This design was run with modified .lib files in place of the original ASAP7 PDK's. Gate delays, capacitances and power were changed (see the excerpt below), so these are not the results of the original ASAP7. The PDK's .lef, .gds and wire RC files are unchanged.

**src/rtl/cache_pkg.sv**
```systemverilog
// Shared types, width constants and byte-lane helpers for the set-associative data cache.
package cache_pkg;

   localparam logic [2:0] F3_B  = 3'b000;
   localparam logic [2:0] F3_H  = 3'b001;
   localparam logic [2:0] F3_W  = 3'b010;
   localparam logic [2:0] F3_BU = 3'b100;
   localparam logic [2:0] F3_HU = 3'b101;

   localparam int WORD_W = 32;
   localparam int STRB_W = WORD_W / 8;
   localparam int LANE_W = $clog2(STRB_W);

   typedef enum logic [1:0] {
      S_IDLE,
      S_REFILL,
      S_WRITE,
      S_RESP
   } state_t;

   // A width of at least one bit keeps single-way / single-word builds legal.
   function automatic int clog2_min1(input int n);
      return (n > 1) ? $clog2(n) : 1;
   endfunction

   function automatic logic access_ok(input logic we, input logic [2:0] f3,
                                      input logic [LANE_W-1:0] lane);
      logic legal;
      case (f3)
         F3_B, F3_H, F3_W: legal = 1'b1;
         F3_BU, F3_HU:     legal = !we;
         default:          legal = 1'b0;
      endcase
      case (f3[1:0])
         2'b01:   return legal && !lane[0];
         2'b10:   return legal && (lane == 2'b00);
         default: return legal;
      endcase
   endfunction

   function automatic logic [WORD_W-1:0] load_extend(input logic [WORD_W-1:0] word,
                                                     input logic [2:0] f3,
                                                     input logic [LANE_W-1:0] lane);
      logic [WORD_W-1:0] sh;
      sh = word >> {lane, 3'b000};
      case (f3)
         F3_B:    return {{24{sh[7]}}, sh[7:0]};
         F3_H:    return {{16{sh[15]}}, sh[15:0]};
         F3_BU:   return {24'b0, sh[7:0]};
         F3_HU:   return {16'b0, sh[15:0]};
         default: return word;
      endcase
   endfunction

   function automatic logic [STRB_W-1:0] store_strobe(input logic [2:0] f3,
                                                      input logic [LANE_W-1:0] lane);
      case (f3)
         F3_B:    return 4'b0001 << lane;
         F3_H:    return lane[1] ? 4'b1100 : 4'b0011;
         F3_W:    return 4'b1111;
         default: return 4'b0000;
      endcase
   endfunction

   function automatic logic [WORD_W-1:0] store_replicate(input logic [2:0] f3,
                                                         input logic [WORD_W-1:0] wd);
      case (f3)
         F3_B:    return {4{wd[7:0]}};
         F3_H:    return {2{wd[15:0]}};
         default: return wd;
      endcase
   endfunction

endpackage

```
**src/rtl/cache_lru.sv**
```systemverilog
// True-LRU age vector for one cache set: ages form a permutation, oldest way is the victim.
module cache_lru
   import cache_pkg::*;
#(
   parameter  int WAYS  = 2,
   localparam int WAY_W = clog2_min1(WAYS)
) (
   input  logic             clk,
   input  logic             reset,
   input  logic             upd,
   input  logic [WAY_W-1:0] upd_way,
   output logic [WAY_W-1:0] victim
);

   generate
      if (WAYS > 1) begin : g_lru
         logic [WAY_W-1:0] age [WAYS];
         logic [WAY_W-1:0] upd_age;

         assign upd_age = age[upd_way];

         // Accessed way becomes youngest; only ways younger than it age by one.
         always_ff @(posedge clk) begin
            if (reset) begin
               for (int w = 0; w < WAYS; w++) age[w] <= WAY_W'(w);
            end else if (upd) begin
               for (int w = 0; w < WAYS; w++) begin
                  if (WAY_W'(w) == upd_way)    age[w] <= '0;
                  else if (age[w] < upd_age) age[w] <= age[w] + 1'b1;
               end
            end
         end

         always_comb begin
            victim = '0;
            for (int w = 0; w < WAYS; w++)
               if (age[w] == WAY_W'(WAYS - 1)) victim = WAY_W'(w);
         end
      end else begin : g_direct
         assign victim = '0;
      end
   endgenerate

endmodule

```
**src/rtl/assoc_cache.sv**
```systemverilog
// N-way set-associative write-through, no-write-allocate data cache with multi-word line refill.
module assoc_cache
   import cache_pkg::*;
#(
   parameter int SETS       = 4,
   parameter int WAYS       = 2,
   parameter int LINE_WORDS = 4,
   parameter int ADDR_W     = 32
) (
   input  logic              clk,
   input  logic              reset,
   input  logic              cpu_req,
   input  logic              cpu_we,
   input  logic [ADDR_W-1:0] cpu_addr,
   input  logic [2:0]        cpu_func3,
   input  logic [31:0]       cpu_wdata,
   output logic [31:0]       cpu_rdata,
   output logic              cpu_done,
   output logic              cpu_hit,
   output logic              cpu_err,
   output logic              busy,
   output logic              mem_req,
   output logic              mem_we,
   output logic [ADDR_W-1:0] mem_addr,
   output logic [31:0]       mem_wdata,
   output logic [3:0]        mem_wstrb,
   input  logic [31:0]       mem_rdata,
   input  logic              mem_ack
);

   localparam int OFF_W  = $clog2(LINE_WORDS * 4);
   localparam int IDX_W  = $clog2(SETS);
   localparam int TAG_W  = ADDR_W - OFF_W - IDX_W;
   localparam int WAY_W  = clog2_min1(WAYS);
   localparam int WSEL_W = clog2_min1(LINE_WORDS);

   function automatic logic [IDX_W-1:0] idx_of(input logic [ADDR_W-1:0] a);
      return a[OFF_W +: IDX_W];
   endfunction

   function automatic logic [TAG_W-1:0] tag_of(input logic [ADDR_W-1:0] a);
      return a[ADDR_W-1 -: TAG_W];
   endfunction

   function automatic logic [WSEL_W-1:0] word_of(input logic [ADDR_W-1:0] a);
      return WSEL_W'((a >> 2) & ADDR_W'(LINE_WORDS - 1));
   endfunction

   logic              valid   [SETS][WAYS];
   logic [TAG_W-1:0]  tag_arr [SETS][WAYS];
   logic [31:0]       data    [SETS][WAYS][LINE_WORDS];

   state_t            state, state_nx;
   logic [ADDR_W-1:0] r_addr;
   logic [2:0]        r_func3;
   logic [31:0]       r_wdata;
   logic [WAY_W-1:0]  r_way;
   logic              r_hit;
   logic [31:0]       r_word;
   logic [WSEL_W-1:0] fill_cnt;
   logic              done_q, hit_q, err_q;
   logic [31:0]       rdata_q;

   logic [IDX_W-1:0]  c_idx, r_idx;
   logic [TAG_W-1:0]  c_tag, r_tag;
   logic [WSEL_W-1:0] c_word, r_wsel;
   logic [1:0]        c_lane;
   logic              accept, c_ok, hit_any, inv_any, fill_last;
   logic [WAY_W-1:0]  hit_way, inv_way, vict_way;
   logic [WAY_W-1:0]  lru_victim [SETS];
   logic [3:0]        c_strb;
   logic [31:0]       c_rep;
   logic [ADDR_W-1:0] line_base;

   assign c_idx     = idx_of(cpu_addr);
   assign c_tag     = tag_of(cpu_addr);
   assign c_word    = word_of(cpu_addr);
   assign c_lane    = cpu_addr[1:0];
   assign r_idx     = idx_of(r_addr);
   assign r_tag     = tag_of(r_addr);
   assign r_wsel    = word_of(r_addr);
   assign accept    = cpu_req && (state == S_IDLE);
   assign c_ok      = access_ok(cpu_we, cpu_func3, c_lane);
   assign c_strb    = store_strobe(cpu_func3, c_lane);
   assign c_rep     = store_replicate(cpu_func3, cpu_wdata);
   assign fill_last = (fill_cnt == WSEL_W'(LINE_WORDS - 1));
   assign line_base = {r_addr[ADDR_W-1:OFF_W], OFF_W'(0)};

   // Parallel tag compare; the downward scan leaves the lowest matching / invalid way.
   always_comb begin
      hit_any = 1'b0;
      hit_way = '0;
      inv_any = 1'b0;
      inv_way = '0;
      for (int w = WAYS - 1; w >= 0; w--) begin
         if (valid[c_idx][w] && (tag_arr[c_idx][w] == c_tag)) begin
            hit_any = 1'b1;
            hit_way = WAY_W'(w);
         end
         if (!valid[c_idx][w]) begin
            inv_any = 1'b1;
            inv_way = WAY_W'(w);
         end
      end
      vict_way = inv_any ? inv_way : lru_victim[c_idx];
   end

   logic             lru_upd;
   logic [IDX_W-1:0] lru_idx;
   logic [WAY_W-1:0] lru_way;

   always_comb begin
      lru_upd = 1'b0;
      lru_idx = c_idx;
      lru_way = hit_way;
      if (accept && c_ok && hit_any) begin
         lru_upd = 1'b1;
      end else if ((state == S_REFILL) && mem_ack && fill_last) begin
         lru_upd = 1'b1;
         lru_idx = r_idx;
         lru_way = r_way;
      end
   end

   generate
      for (genvar s = 0; s < SETS; s++) begin : g_set
         cache_lru #(.WAYS(WAYS)) u_lru (
            .clk     (clk),
            .reset   (reset),
            .upd     (lru_upd && (lru_idx == IDX_W'(s))),
            .upd_way (lru_way),
            .victim  (lru_victim[s])
         );
      end
   endgenerate

   always_comb begin
      state_nx  = state;
      busy      = 1'b1;
      mem_req   = 1'b0;
      mem_we    = 1'b0;
      mem_addr  = '0;
      mem_wdata = '0;
      mem_wstrb = '0;
      case (state)
         S_IDLE: begin
            busy = 1'b0;
            if (accept && c_ok) begin
               if (cpu_we)        state_nx = S_WRITE;
               else if (!hit_any) state_nx = S_REFILL;
            end
         end
         S_REFILL: begin
            mem_req  = 1'b1;
            mem_addr = line_base | (ADDR_W'(fill_cnt) << 2);
            if (mem_ack && fill_last) state_nx = S_RESP;
         end
         S_WRITE: begin
            mem_req   = 1'b1;
            mem_we    = 1'b1;
            mem_addr  = {r_addr[ADDR_W-1:2], 2'b00};
            mem_wdata = store_replicate(r_func3, r_wdata);
            mem_wstrb = store_strobe(r_func3, r_addr[1:0]);
            if (mem_ack) state_nx = S_IDLE;
         end
         S_RESP:  state_nx = S_IDLE;
         default: state_nx = S_IDLE;
      endcase
   end

   assign cpu_done  = done_q || (state == S_RESP) || ((state == S_WRITE) && mem_ack);
   assign cpu_hit   = hit_q || ((state == S_WRITE) && mem_ack && r_hit);
   assign cpu_err   = err_q;
   assign cpu_rdata = rdata_q;

   always_ff @(posedge clk) begin
      if (reset) begin
         state    <= S_IDLE;
         done_q   <= 1'b0;
         hit_q    <= 1'b0;
         err_q    <= 1'b0;
         rdata_q  <= '0;
         fill_cnt <= '0;
         for (int s = 0; s < SETS; s++)
            for (int w = 0; w < WAYS; w++) valid[s][w] <= 1'b0;
      end else begin
         state  <= state_nx;
         done_q <= 1'b0;
         hit_q  <= 1'b0;
         err_q  <= 1'b0;
         if (accept) begin
            if (!c_ok) begin
               err_q <= 1'b1;
            end else if (!cpu_we && hit_any) begin
               done_q  <= 1'b1;
               hit_q   <= 1'b1;
               rdata_q <= load_extend(data[c_idx][hit_way][c_word], cpu_func3, c_lane);
            end else if (!cpu_we) begin
               // Victim is invalidated up front so an abandoned refill never leaves a stale-tag line.
               valid[c_idx][vict_way] <= 1'b0;
               fill_cnt               <= '0;
            end
         end
         if ((state == S_REFILL) && mem_ack) begin
            fill_cnt <= fill_cnt + 1'b1;
            if (fill_last) begin
               valid[r_idx][r_way] <= 1'b1;
               rdata_q <= load_extend((fill_cnt == r_wsel) ? mem_rdata : r_word,
                                      r_func3, r_addr[1:0]);
            end
         end
      end
   end

   always_ff @(posedge clk) begin
      if (!reset) begin
         if (accept) begin
            r_addr  <= cpu_addr;
            r_func3 <= cpu_func3;
            r_wdata <= cpu_wdata;
            r_hit   <= hit_any;
            r_way   <= vict_way;
            if (c_ok && cpu_we && hit_any)
               for (int b = 0; b < 4; b++)
                  if (c_strb[b]) data[c_idx][hit_way][c_word][8*b +: 8] <= c_rep[8*b +: 8];
         end
         if ((state == S_REFILL) && mem_ack) begin
            data[r_idx][r_way][fill_cnt] <= mem_rdata;
            if (fill_cnt == r_wsel) r_word <= mem_rdata;
            if (fill_last) tag_arr[r_idx][r_way] <= r_tag;
         end
      end
   end

endmodule

```
**config.mk**
```make
export PLATFORM = asap7
export DESIGN_NAME = assoc_cache
export DESIGN_NICKNAME = d
export VERILOG_FILES = /design/src/rtl/cache_pkg.sv /design/src/rtl/cache_lru.sv /design/src/rtl/assoc_cache.sv
export SDC_FILE = /design/constraint.sdc
export NUM_CORES = 2
export LEC_CHECK = 0
export BUFFER_PORTS_ARGS = -buffer_cell BUFx2_ASAP7_75t_R
export CAP_MARGIN = 20
export CORE_MARGIN = 2.5
export CORE_UTILIZATION = 57
export CORNER = TC
export DETAILED_ROUTE_END_ITERATION = 10
export PLACE_DENSITY = 0.81
export SLEW_MARGIN = 30
export SYNTH_ARGS = -nofsm -noshare
export SYNTH_HDL_FRONTEND = slang
export SYNTH_SLANG_ARGS = --single-unit
export TC_NLDM_LIB_FILES = /design/modified/asap7sc7p5t_AO_RVT_TT_nldm_211120.lib /design/modified/asap7sc7p5t_INVBUF_RVT_TT_nldm_220122.lib /design/modified/asap7sc7p5t_OA_RVT_TT_nldm_211120.lib /design/modified/asap7sc7p5t_SIMPLE_RVT_TT_nldm_211120.lib /design/modified/asap7sc7p5t_SEQ_RVT_TT_nldm_220123.lib
```
**constraint.sdc**
```tcl
# times in ps, capacitances in fF
create_clock -name clk -period 813 [get_ports clk]
set_clock_uncertainty 20 [all_clocks]
set_input_delay 243.9 -clock clk [delete_from_list [all_inputs] [get_ports clk]]
set_output_delay 243.9 -clock clk [all_outputs]
set_load 0.5 [all_outputs]
```
**asap7_excerpts/config.mk**
```make
# Some lines of asap7/config.mk
# The design's config.mk overrides what is set with ?=.
export DONT_USE_CELLS          = *x1p*_ASAP7* *xp*_ASAP7*
export DONT_USE_CELLS          += SDF* ICG*
export PLACE_DENSITY ?= 0.60
export MIN_ROUTING_LAYER       ?= M2
export MIN_CLK_ROUTING_LAYER   ?= M4
export MAX_ROUTING_LAYER       ?= M7
```
**asap7_excerpts/tech.lef**
```lef
# Some lines of asap7/lef/asap7_tech_1x_201209.lef
LAYER M1
  TYPE ROUTING ;
  DIRECTION VERTICAL ;
  PITCH 0.036 ;
  WIDTH 0.018 ;
END M1
LAYER M2
  TYPE ROUTING ;
  DIRECTION HORIZONTAL ;
  WIDTH 0.018 ;
  PITCH 0.045 0.036 ;
END M2
LAYER M3
  TYPE ROUTING ;
  DIRECTION VERTICAL ;
  PITCH 0.036 ;
  WIDTH 0.018 ;
END M3
LAYER M4
  TYPE ROUTING ;
  DIRECTION HORIZONTAL ;
  PITCH 0.048 ;
  WIDTH 0.024 ;
END M4
LAYER M5
  TYPE ROUTING ;
  DIRECTION VERTICAL ;
  PITCH 0.048 ;
  WIDTH 0.024 ;
END M5
LAYER M6
  TYPE ROUTING ;
  DIRECTION HORIZONTAL ;
  PITCH 0.064 ;
  WIDTH 0.032 ;
END M6
LAYER M7
  TYPE ROUTING ;
  DIRECTION VERTICAL ;
  PITCH 0.064 ;
  WIDTH 0.032 ;
  TYPE ROUTING ;
  DIRECTION VERTICAL ;
END M7
# Some lines of asap7/lef/asap7sc7p5t_28_R_1x_220121a.lef
SITE asap7sc7p5t
  CLASS CORE ;
  SIZE 0.054 BY 0.270 ;
END asap7sc7p5t
```
**asap7_excerpts/setRC.tcl**
```tcl
# Some lines of asap7/setRC.tcl
# Resistance in kohm and capacitance in fF, per um of wire. Final timing uses extracted values instead.
set_layer_rc -layer M2 -resistance 4.62311E-02 -capacitance 1.84542E-01
set_layer_rc -layer M3 -resistance 3.63251E-02 -capacitance 1.53955E-01
set_layer_rc -layer M4 -resistance 2.03083E-02 -capacitance 1.89434E-01
set_layer_rc -layer M5 -resistance 1.93005E-02 -capacitance 1.71593E-01
set_layer_rc -layer M6 -resistance 1.18619E-02 -capacitance 1.76146E-01
set_layer_rc -layer M7 -resistance 1.25311E-02 -capacitance 1.47030E-01
set_wire_rc -signal -resistance 3.23151E-02 -capacitance 1.73323E-01
set_wire_rc -clock -resistance 5.13971E-02 -capacitance 1.44549E-01
```
**asap7_excerpts/modified/cells.lib**
```liberty
/* Modified .lib (not the original ASAP7 values) */
/* Excerpt of the modified library that the flow read. It holds, for a selection of cell families,
   the type with the most total area after synthesis. It also covers part of the worst setup path
   after layout. Some of that path's arcs have their delay table, with only the index points near
   the path's slews and loads. Of an arc's conditions, only those that set its delay on the path are
   kept. The other tables are samples, cut to their first index points. Units and nominal
   conditions, the same in each file, are given once. Everything else is left out. */
/* /design/modified/asap7sc7p5t_AO_RVT_TT_nldm_211120.lib (modified) */
library (asap7sc7p5t_AO_RVT_TT_nldm_211120) {
  delay_model : table_lookup;
  capacitive_load_unit (1,ff);
  leakage_power_unit : "1pW";
  time_unit : "1ps";
  voltage_unit : "1V";
  input_threshold_pct_fall : 50;
  input_threshold_pct_rise : 50;
  nom_voltage : 0.7;
  output_threshold_pct_fall : 50;
  output_threshold_pct_rise : 50;
  slew_lower_threshold_pct_fall : 10;
  slew_lower_threshold_pct_rise : 10;
  slew_upper_threshold_pct_fall : 90;
  slew_upper_threshold_pct_rise : 90;
  lu_table_template (delay_template_7x7_x1) {
    variable_1 : input_net_transition;
    variable_2 : total_output_net_capacitance;
  }
  cell (AO21x1_ASAP7_75t_R) {
    area : 0.08748;
    leakage_power () {
      value : 100.706;
    }
    pin (Y) {
      direction : output;
      function : "(A1 * A2) + (B)";
      timing () {
        related_pin : "B";
        timing_sense : positive_unate;
        timing_type : combinational;
        when : "(!A1 * A2)";
        cell_fall (delay_template_7x7_x1) {
          index_1 ("10, 20");
          index_2 ("1.44, 2.88, 5.76");
          values ( \
            "23.8544, 28.8547, 38.0485", \
            "26.2662, 31.2748, 40.4754" \
          );
        }
      }
    }
    pin (A1) {
      direction : input;
      capacitance : 0.633868;
      rise_capacitance : 0.633868;
      fall_capacitance : 0.624126;
    }
    pin (A2) {
      direction : input;
      capacitance : 0.649823;
      rise_capacitance : 0.649823;
      fall_capacitance : 0.649355;
    }
    pin (B) {
      direction : input;
      capacitance : 0.65064;
      rise_capacitance : 0.643541;
      fall_capacitance : 0.65064;
    }
  }
}
/* /design/modified/asap7sc7p5t_INVBUF_RVT_TT_nldm_220122.lib (modified) */
library (asap7sc7p5t_INVBUF_RVT_TT_nldm_211120) {
  lu_table_template (delay_template_7x7_x1) {
    variable_1 : input_net_transition;
    variable_2 : total_output_net_capacitance;
  }
  cell (BUFx24_ASAP7_75t_R) {
    area : 0.4374;
    pin (Y) {
      direction : output;
      function : "A";
      timing () {
        related_pin : "A";
        timing_sense : positive_unate;
        timing_type : combinational;
        cell_fall (delay_template_7x7_x1) {
          index_1 ("20, 40, 80, 160");
          index_2 ("46.08, 92.16");
          values ( \
            "34.0421, 42.0324", \
            "40.5552, 48.5557", \
            "51.0179, 59.1177", \
            "65.8347, 74.2879" \
          );
        }
      }
    }
    pin (A) {
      direction : input;
      capacitance : 3.21986;
      rise_capacitance : 3.2192;
      fall_capacitance : 3.21986;
    }
  }
  cell (BUFx2_ASAP7_75t_R) {
    area : 0.0729;
    leakage_power () {
      value : 110.505;
    }
    pin (Y) {
      direction : output;
      function : "A";
    }
    pin (A) {
      direction : input;
      capacitance : 0.731962;
      rise_capacitance : 0.731962;
      fall_capacitance : 0.731895;
    }
  }
  cell (INVx1_ASAP7_75t_R) {
    area : 0.04374;
    leakage_power () {
      value : 35.2996;
    }
    pin (Y) {
      direction : output;
      function : "!A";
      timing () {
        related_pin : "A";
        timing_sense : negative_unate;
        timing_type : combinational;
        cell_rise (delay_template_7x7_x1) {
          index_1 ("5, 10");
          index_2 ("0.72, 1.44");
          values ( \
            "6.00922, 8.56189", \
            "7.56844, 10.1058" \
          );
        }
      }
    }
    pin (A) {
      direction : input;
      capacitance : 0.613729;
      rise_capacitance : 0.613729;
      fall_capacitance : 0.613451;
    }
  }
}
/* /design/modified/asap7sc7p5t_OA_RVT_TT_nldm_211120.lib (modified) */
library (asap7sc7p5t_OA_RVT_TT_nldm_211120) {
  lu_table_template (delay_template_7x7_x1) {
    variable_1 : input_net_transition;
    variable_2 : total_output_net_capacitance;
  }
  power_lut_template (power_template_7x7_x1) {
    variable_1 : input_transition_time;
    variable_2 : total_output_net_capacitance;
  }
  cell (OA21x2_ASAP7_75t_R) {
    area : 0.10206;
    leakage_power () {
      value : 174.266;
    }
    pin (Y) {
      direction : output;
      function : "(A1 * B) + (A2 * B)";
      timing () {
        related_pin : "A1";
        timing_sense : positive_unate;
        timing_type : combinational;
        cell_fall (delay_template_7x7_x1) {
          index_1 ("20, 40, 80");
          index_2 ("1.44, 2.88");
          values ( \
            "31.5101, 35.4689", \
            "36.7522, 40.7386", \
            "44.5741, 48.8145" \
          );
        }
      }
      internal_power () {
        related_pin : "B";
        when : "(!A1 * A2)";
        rise_power (power_template_7x7_x1) {
          index_1 ("5, 10, 20");
          index_2 ("1.44, 2.88, 5.76");
          values ( \
            "0.147604, 0.154736, 0.161973", \
            "0.144457, 0.151375, 0.158796", \
            "0.140901, 0.144103, 0.152164" \
          );
        }
      }
    }
    pin (A1) {
      direction : input;
      capacitance : 0.654527;
      rise_capacitance : 0.645631;
      fall_capacitance : 0.654527;
    }
    pin (A2) {
      direction : input;
      capacitance : 0.690171;
      rise_capacitance : 0.68903;
      fall_capacitance : 0.690171;
    }
    pin (B) {
      direction : input;
      capacitance : 0.675732;
      rise_capacitance : 0.675732;
      fall_capacitance : 0.666831;
    }
  }
}
/* /design/modified/asap7sc7p5t_SIMPLE_RVT_TT_nldm_211120.lib (modified) */
library (asap7sc7p5t_SIMPLE_RVT_TT_nldm_211120) {
  lu_table_template (delay_template_7x7_x1) {
    variable_1 : input_net_transition;
    variable_2 : total_output_net_capacitance;
  }
  power_lut_template (power_template_7x7_x1) {
    variable_1 : input_transition_time;
    variable_2 : total_output_net_capacitance;
  }
  cell (AND2x2_ASAP7_75t_R) {
    area : 0.08748;
    leakage_power () {
      value : 131.812;
    }
    pin (Y) {
      direction : output;
      function : "(A * B)";
    }
    pin (A) {
      direction : input;
      capacitance : 0.608991;
      rise_capacitance : 0.608991;
      fall_capacitance : 0.59233;
    }
    pin (B) {
      direction : input;
      capacitance : 0.663166;
      rise_capacitance : 0.662791;
      fall_capacitance : 0.663166;
    }
  }
  cell (AND4x1_ASAP7_75t_R) {
    area : 0.10206;
    pin (Y) {
      direction : output;
      function : "(A * B * C * D)";
      timing () {
        related_pin : "D";
        timing_sense : positive_unate;
        timing_type : combinational;
        cell_fall (delay_template_7x7_x1) {
          index_1 ("5, 10, 20");
          index_2 ("0.72, 1.44, 2.88");
          values ( \
            "16.4457, 19.2857, 24.4107", \
            "18.2783, 21.1243, 26.2436", \
            "22.0615, 24.86, 29.9862" \
          );
        }
      }
    }
    pin (A) {
      direction : input;
      capacitance : 0.749221;
      rise_capacitance : 0.747763;
      fall_capacitance : 0.749221;
    }
    pin (B) {
      direction : input;
      capacitance : 0.696176;
      rise_capacitance : 0.696176;
      fall_capacitance : 0.681873;
    }
    pin (C) {
      direction : input;
      capacitance : 0.692123;
      rise_capacitance : 0.692123;
      fall_capacitance : 0.675473;
    }
    pin (D) {
      direction : input;
      capacitance : 0.715402;
      rise_capacitance : 0.715402;
      fall_capacitance : 0.699051;
    }
  }
  cell (NAND2x1_ASAP7_75t_R) {
    area : 0.08748;
    leakage_power () {
      value : 94.8849;
    }
    pin (Y) {
      direction : output;
      function : "(!A) + (!B)";
      timing () {
        related_pin : "B";
        timing_sense : negative_unate;
        timing_type : combinational;
        cell_fall (delay_template_7x7_x1) {
          index_1 ("40, 80");
          index_2 ("0.72, 1.44");
          values ( \
            "13.1618, 17.2372", \
            "16.3007, 21.8157" \
          );
        }
      }
      internal_power () {
        related_pin : "B";
        rise_power (power_template_7x7_x1) {
          index_1 ("5, 10, 20");
          index_2 ("0.72, 1.44");
          values ( \
            "0.215223, 0.223785", \
            "0.206756, 0.213464", \
            "0.19838, 0.203484" \
          );
        }
      }
    }
    pin (A) {
      direction : input;
      capacitance : 1.28724;
      rise_capacitance : 1.28724;
      fall_capacitance : 1.24016;
    }
    pin (B) {
      direction : input;
      capacitance : 1.28743;
      rise_capacitance : 1.2855;
      fall_capacitance : 1.28743;
    }
  }
  cell (NOR2x1_ASAP7_75t_R) {
    area : 0.08748;
    leakage_power () {
      value : 50.8789;
    }
    pin (Y) {
      direction : output;
      function : "(!A * !B)";
      timing () {
        related_pin : "A";
        timing_sense : negative_unate;
        timing_type : combinational;
        cell_rise (delay_template_7x7_x1) {
          index_1 ("5, 10, 20");
          index_2 ("0.72, 1.44, 2.88");
          values ( \
            "11.7751, 15.3347, 22.3472", \
            "13.6828, 17.2705, 24.3194", \
            "16.7116, 20.7038, 27.7905" \
          );
        }
      }
    }
    pin (A) {
      direction : input;
      capacitance : 1.09148;
      rise_capacitance : 1.05048;
      fall_capacitance : 1.09148;
    }
    pin (B) {
      direction : input;
      capacitance : 1.10873;
      rise_capacitance : 1.10873;
      fall_capacitance : 1.10603;
    }
  }
  cell (OR3x1_ASAP7_75t_R) {
    area : 0.08748;
    leakage_power () {
      value : 56.3083;
    }
    pin (Y) {
      direction : output;
      function : "(A) + (B) + (C)";
      timing () {
        related_pin : "B";
        timing_sense : positive_unate;
        timing_type : combinational;
        cell_fall (delay_template_7x7_x1) {
          index_1 ("20, 40");
          index_2 ("0.72, 1.44, 2.88, 5.76");
          values ( \
            "32.8241, 36.6264, 42.9169, 53.829", \
            "37.5732, 41.4218, 47.7639, 58.7116" \
          );
        }
      }
    }
    pin (A) {
      direction : input;
      capacitance : 0.597424;
      rise_capacitance : 0.597424;
      fall_capacitance : 0.595306;
    }
    pin (B) {
      direction : input;
      capacitance : 0.558593;
      rise_capacitance : 0.54716;
      fall_capacitance : 0.558593;
    }
    pin (C) {
      direction : input;
      capacitance : 0.558881;
      rise_capacitance : 0.546383;
      fall_capacitance : 0.558881;
    }
  }
  cell (TIELOx1_ASAP7_75t_R) {
    area : 0.04374;
    leakage_power () {
      value : 0.877463;
    }
    pin (L) {
      direction : output;
      function : "0";
    }
  }
  cell (XNOR2x2_ASAP7_75t_R) {
    area : 0.16038;
    leakage_power () {
      value : 149.018;
    }
    pin (Y) {
      direction : output;
      function : "(A * B) + (!A * !B)";
      timing () {
        related_pin : "A";
        timing_sense : positive_unate;
        timing_type : combinational;
        when : "B";
        cell_rise (delay_template_7x7_x1) {
          index_1 ("5, 10");
          index_2 ("1.44, 2.88, 5.76");
          values ( \
            "16.9815, 19.8474, 24.769", \
            "17.8769, 20.7424, 25.665" \
          );
        }
      }
    }
    pin (A) {
      direction : input;
      capacitance : 1.21582;
      rise_capacitance : 1.21049;
      fall_capacitance : 1.21582;
    }
    pin (B) {
      direction : input;
      capacitance : 1.17544;
      rise_capacitance : 1.17544;
      fall_capacitance : 1.04471;
    }
  }
}
/* /design/modified/asap7sc7p5t_SEQ_RVT_TT_nldm_220123.lib (modified) */
library (asap7sc7p5t_SEQ_RVT_TT_nldm_220123) {
  lu_table_template (delay_template_7x7) {
    variable_1 : input_net_transition;
    variable_2 : total_output_net_capacitance;
  }
  power_lut_template (passive_power_template_7x1) {
    variable_1 : input_transition_time;
  }
  cell (DFFHQNx1_ASAP7_75t_R) {
    area : 0.2916;
    leakage_power () {
      value : 245.819;
    }
    pin (QN) {
      direction : output;
      function : "IQN";
      timing () {
        related_pin : "CLK";
        timing_sense : non_unate;
        timing_type : rising_edge;
        cell_rise (delay_template_7x7) {
          index_1 ("5, 10, 20");
          index_2 ("0.72, 1.44, 2.88");
          values ( \
            "45.0102, 49.6882, 57.3071", \
            "46.6668, 51.3501, 58.9707", \
            "49.7948, 54.4794, 62.0991" \
          );
        }
      }
    }
    pin (CLK) {
      direction : input;
      capacitance : 0.707357;
      rise_capacitance : 0.706956;
      fall_capacitance : 0.707357;
      internal_power () {
        when : "(!D * !QN)";
        fall_power (passive_power_template_7x1) {
          index_1 ("5, 10");
          values ( \
            "0.487761, 0.484844" \
          );
        }
      }
    }
    pin (D) {
      direction : input;
      capacitance : 0.832645;
      rise_capacitance : 0.832645;
      fall_capacitance : 0.828002;
    }
    ff (IQN,IQNN) {
      clocked_on : "CLK";
      next_state : "!D";
    }
  }
}
```
The following results are with the modified .lib, not the original.
Use of the excerpt's cells after synthesis
{"lib_cell": "DFFHQNx1", "n": 1387, "area_um2": 404.449}
{"lib_cell": "NAND2x1", "n": 1497, "area_um2": 130.958}
{"lib_cell": "OA21x2", "n": 1157, "area_um2": 118.083}
{"lib_cell": "AO21x1", "n": 728, "area_um2": 63.685}
{"lib_cell": "BUFx2", "n": 732, "area_um2": 53.363}
{"lib_cell": "AND2x2", "n": 394, "area_um2": 34.467}
{"lib_cell": "INVx1", "n": 569, "area_um2": 24.888}
{"lib_cell": "NOR2x1", "n": 195, "area_um2": 17.059}
{"lib_cell": "OR3x1", "n": 134, "area_um2": 11.722}
{"lib_cell": "XNOR2x2", "n": 23, "area_um2": 3.689}
{"lib_cell": "AND4x1", "n": 22, "area_um2": 2.245}
{"lib_cell": "TIELOx1", "n": 1, "area_um2": 0.044}
{"lib_cell": "other types (29)", "n": 1458, "area_um2": 168.370}
{"lib_cell": "all cells", "n": 8297, "area_um2": 1033.022}

Slew, load and delay along the final worst setup path
Extracted parasitics: loads include the wires, and delays are computed at the effective capacitance, not at the whole load.
{"block": "layout_launch", "path_kind": "in2reg", "port_arrival_ps": 243.9}
{"lib_cell": "BUFx8", "pins": "A -> Y", "edge_in_out": "fall -> fall", "input_wire_delay_ps": 0.1, "in_slew_ps": 0.4, "output_load_fF": 20.21, "cell_delay_ps": 23.4}
{"lib_cell": "BUFx3", "pins": "A -> Y", "edge_in_out": "fall -> fall", "input_wire_delay_ps": 10.5, "in_slew_ps": 41.9, "output_load_fF": 5.66, "cell_delay_ps": 30.7}
{"lib_cell": "BUFx3", "pins": "A -> Y", "edge_in_out": "fall -> fall", "input_wire_delay_ps": 0.5, "in_slew_ps": 16.5, "output_load_fF": 21.18, "cell_delay_ps": 32.0}
{"lib_cell": "BUFx10", "pins": "A -> Y", "edge_in_out": "fall -> fall", "input_wire_delay_ps": 14.1, "in_slew_ps": 67.1, "output_load_fF": 27.50, "cell_delay_ps": 41.7}
{"lib_cell": "BUFx24", "pins": "A -> Y", "edge_in_out": "fall -> fall", "input_wire_delay_ps": 3.4, "in_slew_ps": 30.1, "output_load_fF": 62.68, "cell_delay_ps": 31.5}
{"lib_cell": "BUFx24", "pins": "A -> Y", "edge_in_out": "fall -> fall", "input_wire_delay_ps": 35.7, "in_slew_ps": 115.1, "output_load_fF": 84.69, "cell_delay_ps": 52.4}
{"lib_cell": "OA211x2", "pins": "A2 -> Y", "edge_in_out": "fall -> fall", "input_wire_delay_ps": 37.0, "in_slew_ps": 123.8, "output_load_fF": 0.83, "cell_delay_ps": 68.2}
{"lib_cell": "AO21x1", "pins": "B -> Y", "edge_in_out": "fall -> fall", "input_wire_delay_ps": 0.1, "in_slew_ps": 18.3, "output_load_fF": 2.33, "cell_delay_ps": 28.7}
{"lib_cell": "AOI22x1", "pins": "B1 -> Y", "edge_in_out": "fall -> rise", "input_wire_delay_ps": 0.6, "in_slew_ps": 22.7, "output_load_fF": 2.82, "cell_delay_ps": 24.1}
{"lib_cell": "NAND2x1", "pins": "B -> Y", "edge_in_out": "rise -> fall", "input_wire_delay_ps": 0.8, "in_slew_ps": 57.3, "output_load_fF": 0.65, "cell_delay_ps": 14.0}
{"lib_cell": "AO22x1", "pins": "A2 -> Y", "edge_in_out": "fall -> fall", "input_wire_delay_ps": 0.1, "in_slew_ps": 16.8, "output_load_fF": 4.35, "cell_delay_ps": 38.9}
{"lib_cell": "OA22x2", "pins": "B2 -> Y", "edge_in_out": "fall -> fall", "input_wire_delay_ps": 1.3, "in_slew_ps": 35.4, "output_load_fF": 1.63, "cell_delay_ps": 41.1}
{"lib_cell": "AND4x1", "pins": "D -> Y", "edge_in_out": "fall -> fall", "input_wire_delay_ps": 0.1, "in_slew_ps": 15.1, "output_load_fF": 2.72, "cell_delay_ps": 27.5}
{"lib_cell": "OR3x1", "pins": "B -> Y", "edge_in_out": "fall -> fall", "input_wire_delay_ps": 0.2, "in_slew_ps": 24.4, "output_load_fF": 1.77, "cell_delay_ps": 39.0}
{"lib_cell": "BUFx6f", "pins": "A -> Y", "edge_in_out": "fall -> fall", "input_wire_delay_ps": 0.2, "in_slew_ps": 20.7, "output_load_fF": 13.92, "cell_delay_ps": 22.2}
{"lib_cell": "OA21x2", "pins": "A1 -> Y", "edge_in_out": "fall -> fall", "input_wire_delay_ps": 6.5, "in_slew_ps": 28.7, "output_load_fF": 1.17, "cell_delay_ps": 33.0}
{"block": "layout_path_end", "t_arrival_ps": 903.5, "required_time_ps": 888.8, "setup_slack_ps": -14.7}

The following results are with the modified .lib, not the original.
==> metrics.txt <==
CP peak stage delay 68 ps; Core ar. 1790 sq um; fin crit period 828 ps; dpl hpwl 19300 um; # DRC 0; grt total ovfl 0; DIE HEIGHT 47.6 um; routability cong. 0.673; hold-critical path endpoint tag_arr[2][32]$_DFFE_PP_; largest net degree at the start of global routing 161; power per cell area 3950 nW/um^2; violations in the final reports setup timing; measured slew at the worst slew-check pin 233 ps; R2R Setup Slk 150 ps; drt initial violations 2074; final setup fails 16; Overall Power 0.00434 W; fmax 1210 MHz; # IOs 210; CP required 889 ps; Slew Viols, Final 0; FF-to-FF End cpu_rdata[24]$_SDFF_PP0_; synthesis-stage register bit count 1387; Pint 0.00282 W; DR vias/cell 8.65; CTS clk-pin slew, worst paths 21 ps; critical path cell sequence BUFx8 -> BUFx3 -> BUFx3 -> BUFx10 -> BUFx24 -> BUFx24 -> OA211x2 -> AO21x1 -> AOI22x1 -> NAND2x1 -> AO22x1 -> OA22x2 -> AND4x1 -> OR3x1 -> BUFx6f -> OA21x2; Synth Area per Inst 0.125 sq um; worst setup path class in2reg; number of global-route vias before repair 65400; Comb pwr share 17.0%; Final Hold Fails 0; Top delay family on crit path compound AO/OA/AOI/OAI gates; Vias 76300; post-synthesis instance area 1030 sq um; CTS root buf BUFx8; Hold Path Class reg2reg; commonest non-fill, non-tap cell in the layout NAND2x1; later-pin clock latency in the skew report 110 ps; quantity of hold-fixing buffers added after cts 0; Final nets 8479; Startpoint Class input pin; commonest non-fill, non-tap cells in the layout NAND2x1 (1497), DFFHQNx1 (1386), OA21x2 (1157); CP max stage cell OA211x2; row cnt 156; number of post-CTS setup repair buffers 0; Die W 47.6 um; antenna viol nets, final 0; Area Growth Syn to Fin 6.40%; Num CTS Buffers 69; hold depth 1; Sink Count 1387; TritonCTS clock tree done; worst hold slack 32.1 ps; Net Switching 0.00152 W; Initial DRT Pass Iterations 6; Crit Path Max Fanout 82; YS warnings 1; IO Port Bufs 207; full die area 2260 sq um; worst vdd ir 3.35 mV; Initial Utilization 57.7%; Leak 1090 nW; WL final 27100 um; number of max-cap violations 0; outcome finished with violations; RSZ-0062 raised after global routing no; CP arrival 904 ps; Sw Share 34.9%; first-pass GRT wire length 39100 um; post_cts resized 0; crit end category flop; post-synth cell types 41; worst r2r path cells 16; drt wl/cell 3.07 um; Buf+Inv Stages, Crit Path 7; reg2reg start tag_arr[2][20]$_DFFE_PP_; H-tree depth 3; setup slack after layout -14.7 ps; worst hold start tag_arr[2][32]$_DFFE_PP_; Final Cycle Share 102%; Setup TNS -178 ps; Seq pwr share 44.3%; Max-slew headroom 27.1%; Mapped Cells 8297; share of cells above drive strength 1 37.5%; Seq/Total Area, Yosys 39.2%; clock tree buffer depth 3; Clk pwr share 38.7%; GRT Overall Usage 13.7%; Ant. Diodes 0
==> worst max path at each step <==
stage / start / end / slack (ps) / cells past startpoint
after floorplan: cpu_addr[5] / cpu_rdata[21]$_SDFF_PP0_ / 0.5 / 16
after global placement: cpu_addr[5] / cpu_rdata[12]$_SDFF_PP0_ / -61 / 17
after detailed placement: cpu_addr[5] / cpu_rdata[6]$_SDFF_PP0_ / -66 / 17
after CTS: cpu_addr[5] / cpu_rdata[14]$_SDFF_PP0_ / 44 / 17
after global routing: cpu_addr[5] / cpu_rdata[30]$_SDFF_PP0_ / 12 / 16
final: cpu_addr[5] / cpu_rdata[24]$_SDFF_PP0_ / -15 / 16
==> cell usage after synthesis <==
cell type | n | area (sq um)
NAND2x1 | 1497 | 131
DFFHQNx1 | 1387 | 404
OA21x2 | 1157 | 118
BUFx2 | 732 | 53.4
AO21x1 | 728 | 63.7
INVx1 | 569 | 24.9
OA211x2 | 540 | 63.0
AND2x2 | 394 | 34.5
AOI21x1 | 266 | 31.0
NOR2x1 | 195 | 17.1
AND3x1 | 178 | 15.6
OR3x1 | 134 | 11.7
OR2x2 | 107 | 9.36
OAI21x1 | 104 | 12.1
OR4x1 | 33 | 3.37
AO221x1 | 28 | 4.08
AO22x1 | 26 | 3.41
AOI211x1 | 26 | 4.55
XNOR2x2 | 23 | 3.69
AND4x1 | 22 | 2.25
XOR2x2 | 21 | 3.37
AOI22x1 | 17 | 2.48
AO32x1 | 16 | 1.87
NOR3x1 | 15 | 2.41
OAI22x1 | 15 | 2.19
BUFx3 | 11 | 0.962
OR5x1 | 10 | 1.17
AO33x2 | 7 | 1.02
OA222x2 | 7 | 1.22
OA22x2 | 7 | 1.02
AND5x1 | 5 | 0.583
AO211x2 | 5 | 1.17
OA33x2 | 3 | 0.437
AO31x2 | 2 | 0.467
AOI221x1 | 2 | 0.408
BUFx6f | 2 | 0.292
NAND3x1 | 2 | 0.321
AO222x2 | 1 | 0.175
BUFx4f | 1 | 0.117
OA31x2 | 1 | 0.219
TIELOx1 | 1 | 0.0437
==> stage by stage <==
stage	cell area, sq um	setup slack [ps]	util, %	instances
finish	1100	-14.7	61.4	8823
global route	1100	11.6	61.4	8823
CTS	1090	43.5	61.1	8811
detailed placement	1060	-66.0	59.5	8683
global placement	1060	-60.9	59.5	8678
floorplan	1030	0.467	-	8298
==> kinds of logic after synthesis <==
kind of cell / share of synthesized area [%]
buffers and inverters: 7.71
other: 0.00423
DFF: 39.2
AOI/OAI and AO/OA: 30.3
and+or+nand+nor: 22.2
xor gates and xnor gates: 0.683
==> worst reg2reg max path: stages, from the launching register on <==
cell      delay [ps]
DFFHQNx1          63
AND2x2            31
AO21x1            29
AO32x1            35
OR5x1             55
OR4x1             51
OR4x1             47
AO211x2           34
BUFx6f            28
BUFx3             30
AO221x1           30
AO22x1            34
AO222x2           46
AND2x2            24
OR3x1             36
BUFx6f            22
OA21x2            39
==> flip-flops by register name, indices dropped and copies added, names as in the netlist <==
register and cells:
r_way 1, r_wdata 32, data 1024, valid 8, fill_cnt 2, r_word 32, cpu_err 1, hit_q 1
r_hit 1, tag_arr 208, state 2, g_set.u_lru.g_lru.age 8, r_func3 3, r_addr 32, cpu_rdata 32
==> routing by layer <==
layer / up-vias / global-route usage (%) / wire, um
M3: 6203 / 28.3 / 13200
M2: 41400 / 30.9 / 8780
M4: 625 / 3.88 / 4010
M6: 2 / 0.00807 / 17
M1: 28000 / - / -
M5: 12 / 3.35 / 1090
M7: - / 0.0365 / 8
==> final cells by class <==
cell class                      count  area (sq um)
Clock buffer                       92          23.7
Tap cell                          391          11.4
Timing Repair Buffer              752          79.7
Fill cell                        8686           691
Tie cell                            2        0.0875
Inverter                          569          25.0
Clock inverter                     36          5.96
Sequential cell                  1387           404
Multi-Input combinational cell   5594           549
==> power groups by stage <==
stage	combinational, W	sequential [W]	clock (W)
2_1_floorplan	0.000625	0.00195	0
3_3_place_gp	0.000712	0.00199	0
3_5_place_dp	0.000718	0.00199	0
4_1_cts	0.000721	0.00193	0.00167
5_1_grt	0.000757	0.00193	0.00172
6_report	0.000738	0.00192	0.00168
No activity file was read; power rests on OpenSTA's default activity.
